===== config.mk =====
export PLATFORM = asap7
export DESIGN_NAME = seq_divider
export DESIGN_NICKNAME = d
export VERILOG_FILES = /design/src/rtl/div_pkg.sv /design/src/rtl/div_step.sv /design/src/rtl/seq_divider.sv
export SDC_FILE = /design/constraint.sdc
export NUM_CORES = 1
export LEC_CHECK = 0
export ABC_AREA = 1
export BUFFER_PORTS_ARGS = -buffer_cell BUFx3_ASAP7_75t_R
export CORE_MARGIN = 1
export CORE_UTILIZATION = 40
export CORNER = BC
export DETAILED_ROUTE_END_ITERATION = 8
export PLACE_DENSITY = 0.65
export SETUP_SLACK_MARGIN = 30.0
export SYNTH_ARGS = -nofsm -noshare
export SYNTH_HDL_FRONTEND = slang
export SYNTH_SLANG_ARGS = --single-unit

===== constraint.sdc =====
# times in ps, capacitances in fF
create_clock -name clk -period 810 [get_ports clk]
set_input_delay 40.5 -clock clk [delete_from_list [all_inputs] [get_ports clk]]
set_output_delay 40.5 -clock clk [all_outputs]
set_load 1 [all_outputs]

===== src/rtl/div_pkg.sv =====
// Shared types and sizing helpers for the sequential restoring divider.
package div_pkg;

  localparam int DIV_WIDTH_DEFAULT = 32;

  typedef enum logic [1:0] {
    IDLE,
    RUN,
    FIXUP,
    DONE
  } state_t;

  // Iteration counter must hold the value WIDTH itself.
  function automatic int cnt_width(input int width);
    return $clog2(width + 1);
  endfunction

endpackage


===== src/rtl/div_step.sv =====
// One restoring-division iteration: shift {rem,quo} left, trial-subtract the divisor.
module div_step #(
  parameter int WIDTH = 32
) (
  input  logic [WIDTH-1:0] rem,
  input  logic [WIDTH-1:0] quo,
  input  logic [WIDTH-1:0] dsr,
  output logic [WIDTH-1:0] rem_next,
  output logic [WIDTH-1:0] quo_next
);

  // The shifted remainder keeps rem's old MSB as bit WIDTH, so divisors with
  // the top bit set still compare correctly.
  logic [WIDTH:0] rem_shifted;
  logic [WIDTH:0] trial;

  assign rem_shifted = {rem, quo[WIDTH-1]};
  assign trial       = rem_shifted - {1'b0, dsr};

  assign rem_next = trial[WIDTH] ? rem_shifted[WIDTH-1:0] : trial[WIDTH-1:0];
  assign quo_next = {quo[WIDTH-2:0], ~trial[WIDTH]};

endmodule


===== src/rtl/seq_divider.sv =====
// Multi-cycle restoring integer divider with valid/ready operand and result handshakes.
// Optional signed (truncating) division is enabled by defining DIV_SIGNED_EN.
module seq_divider
  import div_pkg::*;
#(
  parameter int WIDTH = DIV_WIDTH_DEFAULT
) (
  input  logic             clk,
  input  logic             reset,
  input  logic             in_valid,
  output logic             in_ready,
  input  logic [WIDTH-1:0] dividend,
  input  logic [WIDTH-1:0] divisor,
`ifdef DIV_SIGNED_EN
  input  logic             is_signed,
`endif
  output logic             out_valid,
  input  logic             out_ready,
  output logic [WIDTH-1:0] quotient,
  output logic [WIDTH-1:0] remainder,
  output logic             div_by_zero
);

  localparam int CW = cnt_width(WIDTH);

  state_t           state, state_next;
  logic [CW-1:0]    count;
  logic [WIDTH-1:0] rem, quo, dsr;
  logic [WIDTH-1:0] step_rem, step_quo;
  logic [WIDTH-1:0] ld_quo, ld_dsr;
  logic             dbz;

`ifdef DIV_SIGNED_EN
  logic a_neg, b_neg, neg_q, neg_r;

  assign a_neg  = is_signed & dividend[WIDTH-1];
  assign b_neg  = is_signed & divisor[WIDTH-1];
  assign ld_quo = a_neg ? -dividend : dividend;
  assign ld_dsr = b_neg ? -divisor : divisor;
`else
  assign ld_quo = dividend;
  assign ld_dsr = divisor;
`endif

  div_step #(.WIDTH(WIDTH)) u_step (
    .rem      (rem),
    .quo      (quo),
    .dsr      (dsr),
    .rem_next (step_rem),
    .quo_next (step_quo)
  );

  assign in_ready = (state == IDLE);

  always_ff @(posedge clk) begin
    if (reset) state <= IDLE;
    else       state <= state_next;
  end

  always_comb begin
    // NOTE: default first so every path assigns state_next and no latch is inferred.
    state_next = state;
    case (state)
      IDLE:  if (in_valid) state_next = (divisor == '0) ? DONE : RUN;
`ifdef DIV_SIGNED_EN
      RUN:   if (count == CW'(1)) state_next = FIXUP;
      FIXUP: state_next = DONE;
`else
      RUN:   if (count == CW'(1)) state_next = DONE;
`endif
      DONE:  if (out_valid && out_ready) state_next = IDLE;
      default: state_next = IDLE;
    endcase
  end

  // NOTE: sequential state uses non-blocking assignments so every register
  // samples pre-edge values regardless of statement order.
  always_ff @(posedge clk) begin
    if (reset) begin
      count       <= '0;
      rem         <= '0;
      quo         <= '0;
      dsr         <= '0;
      dbz         <= 1'b0;
      out_valid   <= 1'b0;
      quotient    <= '0;
      remainder   <= '0;
      div_by_zero <= 1'b0;
`ifdef DIV_SIGNED_EN
      neg_q       <= 1'b0;
      neg_r       <= 1'b0;
`endif
    end else begin
      case (state)
        IDLE: if (in_valid) begin
          count <= CW'(WIDTH);
          dsr   <= ld_dsr;
          if (divisor == '0) begin
            rem <= dividend;
            quo <= '1;
            dbz <= 1'b1;
          end else begin
            rem <= '0;
            quo <= ld_quo;
            dbz <= 1'b0;
          end
`ifdef DIV_SIGNED_EN
          neg_q <= a_neg ^ b_neg;
          neg_r <= a_neg;
`endif
        end
        RUN: begin
          rem   <= step_rem;
          quo   <= step_quo;
          count <= count - CW'(1);
        end
`ifdef DIV_SIGNED_EN
        FIXUP: begin
          if (neg_q) quo <= -quo;
          if (neg_r) rem <= -rem;
        end
`endif
        DONE: begin
          // Result registers are captured once; out_valid rises the cycle after entry.
          if (!out_valid) begin
            out_valid   <= 1'b1;
            quotient    <= quo;
            remainder   <= rem;
            div_by_zero <= dbz;
          end else if (out_ready) begin
            out_valid <= 1'b0;
          end
        end
        default: ;
      endcase
    end
  end

endmodule


[Word level (Yosys, flattened, before mapping)]
Cells that the tools add are included.
Word-level totals
  register bits: 171
  logic and storage cells: 45
Cells by class
  mux-type cells: 17
  equality and inequality tests: 6
  $add $sub $neg: 2
  reductions and logical operators: 8
  bitwise operators: 2
Operators by type and width (count)
  32-bit two-way mux: 5
  32-bit one-hot mux with 2 select lines: 2
  33-bit by 32-bit subtractor with 33-bit output: 1
  32-bit zero test: 1
  6-bit one-hot mux with 2 select lines: 1
  2-bit two-way mux: 4
  6-bit by 1-bit equality test with 1-bit output, second input constant: 1
  6-bit two-way mux: 1
  2-bit != test, second input constant: 3
  2-bit one-hot mux with 3 select lines: 1
  2-bit AND reduction: 3
  6-bit by 1-bit subtractor with 6-bit output, second input constant: 1
  1-bit two-way mux: 3
  3-bit AND reduction: 1
  2-bit by 1-bit equality test with 1-bit output, second input constant: 1
  2-bit equality test, second input constant: 1
  2-bit zero test: 1
  1-bit inverter: 2
  2-bit nonzero test: 1
  1-bit logical AND: 1

[Logic depth before layout (Yosys ltp)]
Gate-level depths: netlist (run 1).
  depth after elaboration: 4
  mapped depth: 16
  depth with buffers taken out: 15

[By module]
A second synthesis (run 1) with hierarchy kept.
Unflattened totals
  cells, all modules: 1600
  area, all modules: 186.070 um^2
By module, submodules not included
  seq_divider: cells each 945, area an instance 120.095 um^2, instances 1, sequential area each 49.864 um^2
  div_step: cells each 655, area an instance 65.974 um^2, instances 1, sequential area each 0.000 um^2

[Worst setup path after synthesis (run 1)]
No wires, ideal clock.
  kind: flip-flop to flip-flop
  start point: register quo[31]
  end point: register rem[17]
  cell stages (with the launch flop): 16
  slack: 528.5 ps
  arrival: 266.1 ps
  required time: 794.6 ps
  library setup time: 15.4 ps
  cells stage by stage: DFFHQNx1 -> INVx1 -> NOR2x1 -> FAx1 -> INVx1 -> NOR2x1 -> OAI21x1 -> OAI21x1 -> AOI21x1 -> NOR2x1 -> OAI21x1 -> NAND2x2 -> BUFx4f -> NAND2x1 -> NAND2x1 -> AOI21x1
Between the ends
  longest elaborated chain between the ends: 3
RTL lines
  start, declared: line seq_divider.sv:28  | logic [WIDTH-1:0] rem, quo, dsr;
  start signal, assigned: line seq_divider.sv:104  | quo <= ld_quo;
  start signal, assigned: line seq_divider.sv:114  | quo <= step_quo;
  33-bit by 32-bit subtractor with 33-bit output: line div_step.sv:18  | assign trial = rem_shifted - {1'b0, dsr};
  32-bit two-way mux: line div_step.sv:20  | assign rem_next = trial[WIDTH] ? rem_shifted[WIDTH-1:0] : trial[WIDTH-1:0];
  32-bit one-hot mux with 2 select lines: line seq_divider.sv:94  | case (state)
  end signal, assigned: line seq_divider.sv:99  | rem <= dividend;
  end signal, assigned: line seq_divider.sv:113  | rem <= step_rem;
  end, declared: line seq_divider.sv:28
Every way passes these cells.
A chain may end at the register's enable or synchronous reset.

[Worst setup path after layout (run 1)]
  start point: register state[1]
  end point: register count[1]
Between the ends
  longest elaborated chain between the ends: 3
  elaborated cells between the ends (all ways): 6
RTL lines
  start, declared: line seq_divider.sv:26  | state_t state, state_next;
  start signal, assigned: line seq_divider.sv:57  | else state <= state_next;
  2-bit by 1-bit equality test with 1-bit output / 2-bit zero test (equally long branches): line seq_divider.sv:94
  2-bit nonzero test (no line) / 2-bit != test (equally long branches)
  2-bit AND reduction (no line)
  end signal, assigned: line seq_divider.sv:96  | count <= CW'(WIDTH);
  end signal, assigned: line seq_divider.sv:115  | count <= count - CW'(1);
  end, declared: line seq_divider.sv:27  | logic [CW-1:0] count;
Several ways; a longest one is shown, not always the timed one.

==> results of run 1 <==
## logic make-up after synthesis
group,after synthesis,synth area share
buffers and inverters,314,0.102
DFF,171,0.294
AOI/OAI and AO/OA,457,0.317
adders and majority gates,3,0.00275
xor gates and xnor gates,70,0.0667
and+or+nand+nor,399,0.217
## routing by layer
metal	vias up	GRT usage	part of all wire
M1	4833	-	-
M2	6529	0.234	0.46
M3	521	0.166	0.45
M4	97	0.0227	0.070
M5	0	0.0166	0.021
M6	0	0	0
M7	-	0	0
## cell type report
class | count | area (µm²) | area share
clock buffers | 23 | 4.74 | 0.0251
clock inverters | 9 | 1.88 | 0.00996
inverters | 221 | 9.80 | 0.0519
multi-input cells | 929 | 102 | 0.542
flip-flops and latches | 171 | 49.9 | 0.264
well taps | 150 | 4.37 | 0.0232
repair buffers | 190 | 15.9 | 0.0842
## cell usage after synthesis (all sizes together) (5+ instances only)
library cell	count	area (µm²)
AND2	13	1.31
AND3	5	0.437
AO21	43	3.76
AOI21	129	15.0
AOI221	31	6.33
BUF	93	7.60
DFFHQN	171	49.9
INV	221	9.75
NAND2	266	23.8
NAND3	5	0.802
NOR2	96	8.86
OA21	87	8.88
OA211	106	12.4
OAI21	53	6.18
OR4	10	1.02
XNOR2	26	4.23
XOR2	44	7.09
## worst min-delay path by stage
| stage | to | slack (ps) | cells after the start |
|---|---|---|---|
| 2_1_floorplan | quo[10]$_SDFFE_PP0P_ | 43 | 1 |
| 3_3_place_gp | quo[4]$_SDFFE_PP0P_ | 45 | 1 |
| 3_5_place_dp | quo[25]$_SDFFE_PP0P_ | 45 | 1 |
| 4_1_cts | dsr[13]$_SDFFE_PP0P_ | 0.07 | 3 |
| 5_1_grt | dsr[24]$_SDFFE_PP0P_ | 0.1 | 3 |
| 6_report | dsr[24]$_SDFFE_PP0P_ | 3 | 3 |
## per-stage QoR
step	util	instance area [µm²]	power (mW)
floorplan	-	170	1.40
global placement	0.429	178	1.49
detailed placement	0.429	178	1.49
CTS	0.454	189	1.81
global route	0.455	189	1.87
finish	0.455	189	1.81
## state kept, by name, summed over array words and instances, names as in the netlist
name,count
count,6
dbz,1
div_by_zero,1
dsr,32
out_valid,1
quo,32
quotient,32
rem,32
remainder,32
state,2
## timing repair
item / CTS / global route
hold endpoints to repair: 34 / 3
hold buffers: 50 / 3
setup buffers: 0 / 0
resized for setup: 0 / 0
## power by group through the flow
| stage | sequential, mW | clock (mW) | combinational (mW) |
|---|---|---|---|
| floorplan | 0.453 | 0 | 0.946 |
| global placement | 0.480 | 0 | 1.01 |
| detailed placement | 0.480 | 0 | 1.01 |
| CTS | 0.469 | 0.319 | 1.03 |
| global route | 0.474 | 0.328 | 1.07 |
| finish | 0.469 | 0.315 | 1.03 |
## worst max-delay path: stages, from the launching register on
cell and delay, ps:
DFFHQNx1 52, AND2x2 27, NAND2x1 11, AND2x2 67
INVx2 124, AO32x1 57, AND2x2 16
==> results.md, run 1 <==
| Metric | This run | Unit |
|:---|:---|:---|
| Result of the run | completed | - |
| Critical path startpoint category | flip-flop | - |
| Largest net degree at the start of global routing | 119 | - |
| Net count of the finished layout | 1599 | - |
| Routability Congestion | 0.576 | - |
| TritonCTS Buffers | 17 | - |
| Initial Utilization | 0.408 | - |
| Remaining number of nets flagged by the antenna check after routing | 0 | - |
| Arrival @ worst endpoint | 476 | ps |
| Path type of the worst setup path | flip-flop to flip-flop | - |
| First-pass iteration count of the detailed router | 4 | - |
| Total instance count after detailed placement | 1608 | - |
| Power share of the sequential group | 0.259 | - |
| Sum of net half-perimeters after detailed placement | 2780 | µm |
| Clock tree from TritonCTS | done | - |
| Sequential-to-total area share from yosys stat | 0.294 | - |
| TritonCTS Sinks | 171 | - |
| Slew headroom | 0.173 | - |
| Flip-flop and latch count after synthesis | 171 | - |
| Fraction of layout cells with a size suffix above 1 | 0.338 | - |
| Area of the mapped netlist | 170 | µm² |
| Placeable core region | 416 | µm² |
| Overall fraction of global-route tracks in use | 0.0897 | - |
| Endpoint of the most critical setup path | count[1]$_SDFFE_PP0P_ | - |
| Final-report hold violation count | 0 | - |
| Routed length on M2 | 1720 | µm |
| Register-to-Register Path Depth | 6 | - |
| Largest vdd supply drop | 0.00315 | V |
| Ratio of final minimum period to clock period | 0.511 | - |
| Synth warnings | 1 | - |
| Syn Area/Cell | 0.120 | µm² |
| Power Dens Cells | 9600 | nW/µm² |
| Area added between synthesis and finish | 11.4 | % |
| Final antenna diode count | 0 | - |
| CP max FO | 69 | - |
| Fill cell count | 2142 | - |
| Critical register-to-register path endpoint | count[1]$_SDFFE_PP0P_ | - |
| Dpl ws | 423 | ps |
| Via count of the first global-routing pass | 11.2k | - |
| Total count of max-transition violations in the final report | 0 | - |
| Maximum number of buffers from clock root to sink | 2 | - |
| Routed wire length on M4 | 263 | µm |
| Wire length of the first global-routing pass | 5880 | µm |
| Number of distinct library cell variants in the gate-level netlist after synthesis | 35 | - |
| Wire length per cell after detailed routing | 2.22 | µm |
| Iter 0 DRT Violations | 213 | - |
| Sum of negative setup slack | 0 | ps |
| Count of unresolved DRC violations after routing | 0 | - |
| Crit path required time | 872 | ps |
| Number of failing setup endpoints in the final timing report | 0 | - |
| Rows | 75 | - |
| Leading cell type in the layout, fill and taps excluded | NAND2x1 | - |
| Highest-count cells in the layout ignoring fill and taps | NAND2x1 (256), INVx1 (212), DFFHQNx1 (171) | - |
| Peak Freq | 2420 | MHz |
| Worst setup slack after layout | 396 | ps |
| Fin crit period | 414 | ps |
| IO Pins | 135 | - |
| RSZ-0062 raised after global routing | false | - |
| WHS | 3.00 | ps |
| Capturing element type of the critical path | flip-flop | - |
| Fin Clk Skew | 4.39 | ps |
| Via Count | 12.0k | - |
| Start point of the worst hold path | divisor[24] | - |
| Sw power | 0.807 | mW |
| Die boundary width | 22.6 | µm |
| Remaining global-route overflow | 0 | - |
| Sw frac | 0.445 | - |
| RR Startpoint | state[1]$_SDFFE_PP0P_ | - |
| Gate Count Post-Synth | 1414 | - |
| Full die area | 510 | µm² |
| Number of nets in the synthesized netlist | 1483 | - |
| Asr flop ratio synth | 0 | - |
| Amount of wire on M3 after detailed routing | 1690 | µm |
| Most used flip-flop cell after synthesis | DFFHQNx1 | - |
| Buffer cell driving the clock tree root | BUFx4 | - |
| Slew at the pin closest to its max-slew limit | 265 | ps |
| Max capacitance violation total | 0 | - |
| Via density | 7.08 | - |
| Cell internal power dissipation | 1.01 | mW |
| Worst setup path startpoint | state[1]$_SDFFE_PP0P_ | - |
| Part of the total power dissipated in the clock network | 0.174 | - |
| Clock edge transition at the registers on the reported setup and hold paths | 13 | ps |
| Post-layout instance count excluding filler cells | 1693 | - |
| Clock Latency Late Sink | 66 | ps |
| Combinational Power Share | 0.567 | - |
| Static Leak | 116 | nW |
| R2R Setup Slk | 396 | ps |
| Height of the chip | 22.6 | µm |
| Number of levels the H-tree was split into | 4 | - |
| Class of the most critical hold timing path | input pin to flip-flop | - |
| Count of input and output buffers | 134 | - |
| DRT Wirelength | 3760 | µm |
Power figures use the tool's default switching activity.
==> run 2, diff against run 1 <==
--- a/config.mk
+++ b/config.mk
@@ -11,7 +11,7 @@
 export CORE_UTILIZATION = 40
 export CORNER = BC
 export DETAILED_ROUTE_END_ITERATION = 8
-export PLACE_DENSITY = 0.65
+export PLACE_DENSITY = 0.67
 export SETUP_SLACK_MARGIN = 30.0
 export SYNTH_ARGS = -nofsm -noshare
 export SYNTH_HDL_FRONTEND = slang
==> constraint.sdc (replaced) <==
# times in ps, capacitances in fF
create_clock -name clk -period 340 [get_ports clk]
set_input_delay 17 -clock clk [delete_from_list [all_inputs] [get_ports clk]]
set_output_delay 17 -clock clk [all_outputs]
set_load 1 [all_outputs]
==> run 2 against run 1 <==
Routed wire length is 3.9% higher. Core utilization is 2.8 points higher. Via count is 6.6% higher. Die area stayed put. Worst hold slack better by 0.43 ps. Combinational power is 140% higher. Non-clock buffer count is 151 higher. Critical endpoint is now rem[30]$_SDFFE_PP0P_.
==> results.md, run 2 (synthesis results as in run 1) <==
| Metric | This run | Unit | Delta |
|:---|:---|:---|:---|
| Buffer cell driving the clock tree root | BUFx4 | - | unchanged |
| Max capacitance violation total | 0 | - | unchanged |
| CP max FO | 21 | - | was 69 |
| Height of the chip | 22.6 | µm | unchanged |
| RSZ-0062 raised after global routing | false | - | unchanged |
| Via Count | 12.8k | - | was 12.0k |
| Area of all sequential standard cells | 49.9 | µm² | about the same |
| Remaining global-route overflow | 0 | - | unchanged |
| Final-report hold violation count | 0 | - | unchanged |
| Min-Delay Path Depth | 5 | - | was 3 |
| Count of unresolved DRC violations after routing | 0 | - | unchanged |
| Rows | 75 | - | unchanged |
| Placed Area | 180 | µm² | was 178 µm² |
| DRT Wirelength | 3900 | µm | was 3760 µm |
| Maximum number of buffers from clock root to sink | 2 | - | unchanged |
| Routed wire length on M4 | 273 | µm | was 263 µm |
| Largest vdd supply drop | 0.00769 | V | was 0.00315 V |
| Placeable core region | 416 | µm² | unchanged |
| Via density | 6.93 | - | was 7.08 |
| Leading cell type in the layout, fill and taps excluded | NAND2x1 | - | unchanged |
| RR Startpoint | rem[28]$_SDFFE_PP0P_ | - | was state[1]$_SDFFE_PP0P_ |
| Power Dens Cells | 22000 | nW/µm² | was 9600 nW/µm² |
| WHS | 3.43 | ps | was 3.00 ps |
| Multi-input gate area | 102 | µm² | unchanged |
| Critical path startpoint category | flip-flop | - | unchanged |
| Number of levels the H-tree was split into | 4 | - | unchanged |
| Slew headroom | 0.528 | - | was 0.173 |
| Sw power | 1.94 | mW | was 0.807 mW |
| Register-to-Register Path Depth | 17 | - | was 6 |
| Ratio of final minimum period to clock period | 0.871 | - | was 0.511 |
| Path type of the worst setup path | flip-flop to flip-flop | - | unchanged |
| Clock edge transition at the registers on the reported setup and hold paths | 15 | ps | was 13 ps |
| Count of input and output buffers | 134 | - | unchanged |
| Fraction of layout cells with a size suffix above 1 | 0.397 | - | was 0.338 |
| Full die area | 510 | µm² | unchanged |
| Sw frac | 0.439 | - | was 0.445 |
| Largest net degree at the start of global routing | 69 | - | was 119 |
| Static Leak | 125 | nW | was 116 nW |
| Fin crit period | 296 | ps | was 414 ps |
| Overall fraction of global-route tracks in use | 0.0933 | - | was 0.0897 |
| Highest-count cells in the layout ignoring fill and taps | NAND2x1 (256), INVx1 (212), BUFx2 (185) | - | was NAND2x1 (256), INVx1 (212), DFFHQNx1 (171) |
| Arrival @ worst endpoint | 352 | ps | was 476 ps |
| Top layer reached by signal wires | M5 | - | unchanged |
| CP Cell Sequence | INVx1 -> NAND2x1 -> NAND2x2 -> NOR2x2 -> NAND2x2 -> INVx2 -> NAND2x2 -> INVx2 -> AOI21x1 -> INVx2 -> OAI21x1 -> NAND2x2 -> BUFx6f -> NAND2x1 -> NAND2x1 -> AOI21x1 -> BUFx2 | - | was AND2x2 -> NAND2x1 -> AND2x2 -> INVx2 -> AO32x1 -> AND2x2 |
| Part of the total power dissipated in the clock network | 0.179 | - | was 0.174 |
| Wire length per cell after detailed routing | 2.12 | µm | was 2.22 µm |
| Area added between synthesis and finish | 18.2 | % | was 11.4% |
| Final cell area excluding filler cells | 200 | µm² | was 189 µm² |
| Remaining number of nets flagged by the antenna check after routing | 0 | - | unchanged |
| Wire length of the first global-routing pass | 6150 | µm | was 5880 µm |
| Worst setup path startpoint | rem[28]$_SDFFE_PP0P_ | - | was state[1]$_SDFFE_PP0P_ |
| Initial Utilization | 0.408 | - | unchanged |
| Final antenna diode count | 0 | - | unchanged |
| Capturing element type of the critical path | flip-flop | - | unchanged |
| Sum of negative setup slack | 0 | ps | unchanged |
| TritonCTS Buffers | 17 | - | unchanged |
| Class of the most critical hold timing path | input pin to flip-flop | - | unchanged |
| Amount of wire on M3 after detailed routing | 1820 | µm | was 1690 µm |
| Cell internal power dissipation | 2.47 | mW | was 1.01 mW |
| Combinational Power Share | 0.567 | - | about the same |
| Die boundary width | 22.6 | µm | unchanged |
| Via count of the first global-routing pass | 12.1k | - | was 11.2k |
| Fin Clk Skew | 5.53 | ps | was 4.39 ps |
| Max incr delay on CP | 52 | ps | was 124 ps |
| IO Pins | 135 | - | unchanged |
| Slew at the pin closest to its max-slew limit | 151 | ps | was 265 ps |
| Iter 0 DRT Violations | 239 | - | was 213 |
| Total count of max-transition violations in the final report | 0 | - | unchanged |
| Number of failing setup endpoints in the final timing report | 0 | - | unchanged |
| Sum of net half-perimeters after detailed placement | 2890 | µm | was 2780 µm |
| Clock Latency Late Sink | 67 | ps | was 66 ps |
| Worst path slowest cell | DFFHQNx1 | - | was INVx2 |
| Most frequent cell on the critical path | NAND2x2 | - | was AND2x2 |
| Net count of the finished layout | 1750 | - | was 1599 |
| First-pass iteration count of the detailed router | 4 | - | unchanged |
| Routed length on M2 | 1730 | µm | was 1720 µm |
| Peak Freq | 3380 | MHz | was 2420 MHz |
| Crit path required time | 396 | ps | was 872 ps |
| Clock tree from TritonCTS | done | - | unchanged |
| Start point of the worst hold path | divisor[28] | - | was divisor[24] |
| Fill cell count | 2191 | - | was 2142 |
| Result of the run | completed | - | unchanged |
| TritonCTS Sinks | 171 | - | unchanged |
| Power share of the sequential group | 0.253 | - | was 0.259 |
| Routability Congestion | 0.576 | - | about the same |
-- run 2: final timing paths --
kind	end	slack [ps]
min	dsr[28]$_SDFFE_PP0P_	3
max reg2reg	rem[30]$_SDFFE_PP0P_	44
max	rem[30]$_SDFFE_PP0P_	44
min reg2reg	quo[4]$_SDFFE_PP0P_	46
-- run 2: timing repair --
item                                    CTS  global route
setup buffers                             0             3
endpoints found under the setup margin    0             6
resized for setup                         0             1
hold buffers                            178             7
endpoints found under the hold margin   103             7
-- run 2: routing by layer --
layer  global-route usage  vias up
M4                 0.0219       86
M1                      -     5132
M5                 0.0202        0
M2                  0.233     6974
M6                      0        0
M7                      0        -
M3                  0.180      581
-- run 2: cell type report --
class / count / share of cell area
clock buffers: 24 / 0.0269
clock inverters: 7 / 0.00466
inverters: 221 / 0.0489
multi-input cells: 929 / 0.511
flip-flops and latches: 171 / 0.249
well taps: 150 / 0.0218
repair buffers: 341 / 0.138
-- run 2: power groups by stage --
stage | Combinational (mW) | Sequential, mW | Clock [mW]
final | 2.50 | 1.12 | 0.791
after global routing | 2.61 | 1.13 | 0.820
after CTS | 2.49 | 1.12 | 0.799
after detailed placement | 2.43 | 1.14 | 0
after global placement | 2.42 | 1.14 | 0
after floorplan | 2.25 | 1.08 | 0
-- run 2: through the flow --
stage | setup WS [ps] | cells | power [mW] | util
2_1_floorplan | 58.5 | 1414 | 3.33 | -
3_3_place_gp | 52.1 | 1624 | 3.56 | 0.434
3_5_place_dp | 46.8 | 1624 | 3.57 | 0.434
4_1_cts | 37.9 | 1833 | 4.41 | 0.480
5_1_grt | 31.0 | 1843 | 4.56 | 0.482
6_report | 43.9 | 1843 | 4.41 | 0.482
-- run 2: critical path, delay by kind of cell, from the launching register on --
kind            cells  cell delay [ps]
compound gates      3               40
buf+inv             6               77
flops               1               52
simple gates        8              105
==> run 3, diff against run 2 <==
--- a/config.mk
+++ b/config.mk
@@ -8,10 +8,10 @@
 export ABC_AREA = 1
 export BUFFER_PORTS_ARGS = -buffer_cell BUFx3_ASAP7_75t_R
 export CORE_MARGIN = 1
-export CORE_UTILIZATION = 40
+export CORE_UTILIZATION = 35
 export CORNER = BC
 export DETAILED_ROUTE_END_ITERATION = 8
-export PLACE_DENSITY = 0.67
+export PLACE_DENSITY = 0.57
 export SETUP_SLACK_MARGIN = 30.0
 export SYNTH_ARGS = -nofsm -noshare
 export SYNTH_HDL_FRONTEND = slang
==> run 3 against run 2 <==
Count of clock-buffer cells in the layout is the same. Sequential power is essentially flat. Worst hold slack lost 1.7 ps. Non-clock buffer count shrank 11. Combinational power is essentially flat. Via count shrank 2.0%. Critical path depth shrank 4. Core utilization shrank 6.4 points. Final cell count grew 0.11%. Register-to-register slack lost 5 ps. Sequential cell count is the same.
==> results.md, run 3 (synthesis results as in run 1) <==
| Metric | This run | Unit | Delta |
|:---|:---|:---|:---|
| Highest-count cells in the layout ignoring fill and taps | NAND2x1 (256), INVx1 (212), BUFx2 (177) | - | was NAND2x1 (256), INVx1 (212), BUFx2 (185) |
| Area of all sequential standard cells | 49.9 | µm² | unchanged |
| Sum of negative setup slack | 0 | ps | unchanged |
| Number of levels the H-tree was split into | 4 | - | unchanged |
| CP Cell Sequence | XOR2x2 -> NOR2x2 -> AND2x4 -> NAND2x2 -> NOR2x2 -> INVx1 -> NOR2x1 -> OAI21x1 -> NAND2x2 -> BUFx3 -> NAND2x1 -> NAND2x1 -> AOI21x1 | - | was INVx1 -> NAND2x1 -> NAND2x2 -> NOR2x2 -> NAND2x2 -> INVx2 -> NAND2x2 -> INVx2 -> AOI21x1 -> INVx2 -> OAI21x1 -> NAND2x2 -> BUFx6f -> NAND2x1 -> NAND2x1 -> AOI21x1 -> BUFx2 |
| Critical path startpoint category | flip-flop | - | unchanged |
| Area added between synthesis and finish | 18.6 | % | was 18.2% |
| Routability Congestion | 0.563 | - | was 0.576 |
| Fin Clk Skew | 15.5 | ps | was 5.53 ps |
| Height of the chip | 24.0 | µm | was 22.6 µm |
| Largest net degree at the start of global routing | 96 | - | was 69 |
| Full die area | 576 | µm² | was 510 µm² |
| Initial Utilization | 0.353 | - | was 0.408 |
| Placeable core region | 481 | µm² | was 416 µm² |
| Fraction of layout cells with a size suffix above 1 | 0.393 | - | was 0.397 |
| Largest vdd supply drop | 0.00937 | V | was 0.00769 V |
| Via density | 6.78 | - | was 6.93 |
| RSZ-0062 raised after global routing | false | - | unchanged |
| Buffer cell driving the clock tree root | BUFx8 | - | was BUFx4 |
| Clock edge transition at the registers on the reported setup and hold paths | 12 | ps | was 15 ps |
| Final-report hold violation count | 0 | - | unchanged |
| Max incr delay on CP | 58 | ps | was 52 ps |
| Total instance count after detailed placement | 1637 | - | was 1624 |
| DRT Wirelength | 4050 | µm | was 3900 µm |
| Peak Freq | 3320 | MHz | was 3380 MHz |
| Placed Area | 180 | µm² | about the same |
| Result of the run | completed | - | unchanged |
| Multi-input gate area | 102 | µm² | unchanged |
| Fill cell count | 2541 | - | was 2191 |
| Post-layout instance count excluding filler cells | 1845 | - | was 1843 |
| Worst path slowest cell | DFFHQNx1 | - | unchanged |
| Post-layout utilization of the core | 0.418 | - | was 0.482 |
| Maximum number of buffers from clock root to sink | 2 | - | unchanged |
| Sum of net half-perimeters after detailed placement | 3010 | µm | was 2890 µm |
| Iter 0 DRT Violations | 249 | - | was 239 |
| Fin crit period | 301 | ps | was 296 ps |
| Power Dens Cells | 22600 | nW/µm² | was 22000 nW/µm² |
| CP max FO | 20 | - | was 21 |
| Die boundary width | 24.0 | µm | was 22.6 µm |
| Rows | 81 | - | was 75 |
| Clock Latency Late Sink | 71 | ps | was 67 ps |
| Net count of the finished layout | 1739 | - | was 1750 |
| Remaining number of nets flagged by the antenna check after routing | 0 | - | unchanged |
| Number of failing setup endpoints in the final timing report | 0 | - | unchanged |
| Count of input and output buffers | 134 | - | unchanged |
| Arrival @ worst endpoint | 350 | ps | was 352 ps |
| Total count of max-transition violations in the final report | 0 | - | unchanged |
| Max capacitance violation total | 0 | - | unchanged |
| Via Count | 12.5k | - | was 12.8k |
| Remaining global-route overflow | 0 | - | unchanged |
| Slew headroom | 0.369 | - | was 0.528 |
| Via count of the first global-routing pass | 11.9k | - | was 12.1k |
| Ratio of final minimum period to clock period | 0.886 | - | was 0.871 |
| First-pass iteration count of the detailed router | 4 | - | unchanged |
| Final antenna diode count | 0 | - | unchanged |
| WHS | 1.70 | ps | was 3.43 ps |
| Count of unresolved DRC violations after routing | 0 | - | unchanged |
| Final cell area excluding filler cells | 201 | µm² | was 200 µm² |
| TritonCTS Buffers | 17 | - | unchanged |
| Crit path required time | 389 | ps | was 396 ps |
| Wire length per cell after detailed routing | 2.19 | µm | was 2.12 µm |
| Capturing element type of the critical path | flip-flop | - | unchanged |
| Overall fraction of global-route tracks in use | 0.0862 | - | was 0.0933 |
| Wire length of the first global-routing pass | 6330 | µm | was 6150 µm |
| Class of the most critical hold timing path | input pin to flip-flop | - | unchanged |
| Leading cell type in the layout, fill and taps excluded | NAND2x1 | - | unchanged |
| Slew at the pin closest to its max-slew limit | 202 | ps | was 151 ps |
| TritonCTS Sinks | 171 | - | unchanged |
| IO Pins | 135 | - | unchanged |
| Clock tree from TritonCTS | done | - | unchanged |
| Static Leak | 126 | nW | was 125 nW |
| Path type of the worst setup path | flip-flop to flip-flop | - | unchanged |
==> run 3: changes by cell type in the layout (fill, tap and decap cells not counted) <==
cell	previous run	this run
BUFx4	1	0
BUFx24	3	1
BUFx4f	2	3
BUFx3	147	151
BUFx8	0	1
CKINVDCx6p67	0	1
BUFx12	2	1
BUFx16f	0	16
BUFx6f	9	4
BUFx2	185	177
BUFx10	16	0
==> run 3: metal layers <==
layer | share of wire | wire, µm | GRT usage
M2 | 0.46 | 1880 | 0.215
M3 | 0.45 | 1830 | 0.158
M4 | 0.060 | 241 | 0.0255
M5 | 0.023 | 95 | 0.0239
M6 | 0 | 0 | 0
M7 | 0 | 0 | 0
==> run 3: metrics by stage <==
stage / power (mW) / setup slack (ps)
floorplan: 3.33 / 58.5
CTS: 4.55 / 45.5
finish: 4.54 / 38.7
detailed placement: 3.58 / 42.1
global placement: 3.58 / 45.7
global route: 4.71 / 30.4
==> run 3: critical path: cells and delay by family (launching register included) <==
kind	cells	cell delay, ps
AO/OA/AOI/OAI	2	24
XOR/XNOR	1	42
buffers and inverters	2	39
flip-flops	1	58
AND/OR/NAND/NOR	8	103
==> run 3: final timing paths <==
check | start | endpoint | slack, ps | cells past startpoint
hold reg to reg | quo[9]$_SDFFE_PP0P_ | quo[9]$_SDFFE_PP0P_ | 45 | 1
hold / removal | dividend[0] | quo[0]$_SDFFE_PP0P_ | 2 | 6
setup / recovery | rem[18]$_SDFFE_PP0P_ | rem[10]$_SDFFE_PP0P_ | 39 | 13
setup reg to reg | rem[18]$_SDFFE_PP0P_ | rem[10]$_SDFFE_PP0P_ | 39 | 13
==> run 3: timing repair <==
| item | CTS | global route |
|---|---|---|
| endpoints found under the setup margin | 0 | 15 |
| hold buffers | 165 | 10 |
| gates resized for setup | 0 | 1 |
| endpoints found under the hold margin | 103 | 13 |
| setup buffers | 0 | 1 |
==> run 3: area by class of cell <==
class | instances | share of cell area
Inverter | 221 | 0.0487
Sequential cell | 171 | 0.248
Clock inverter | 8 | 0.00638
Tap cell | 162 | 0.0235
Multi-Input combinational cell | 929 | 0.509
Timing Repair Buffer | 330 | 0.132
Clock buffer | 24 | 0.0322
==> run 3: where the power goes <==
group          leakage, nW  internal [mW]  switching (mW)
logic                 90.6           1.06            1.44
registers             27.8          0.954           0.166
clock network         7.10          0.563           0.360
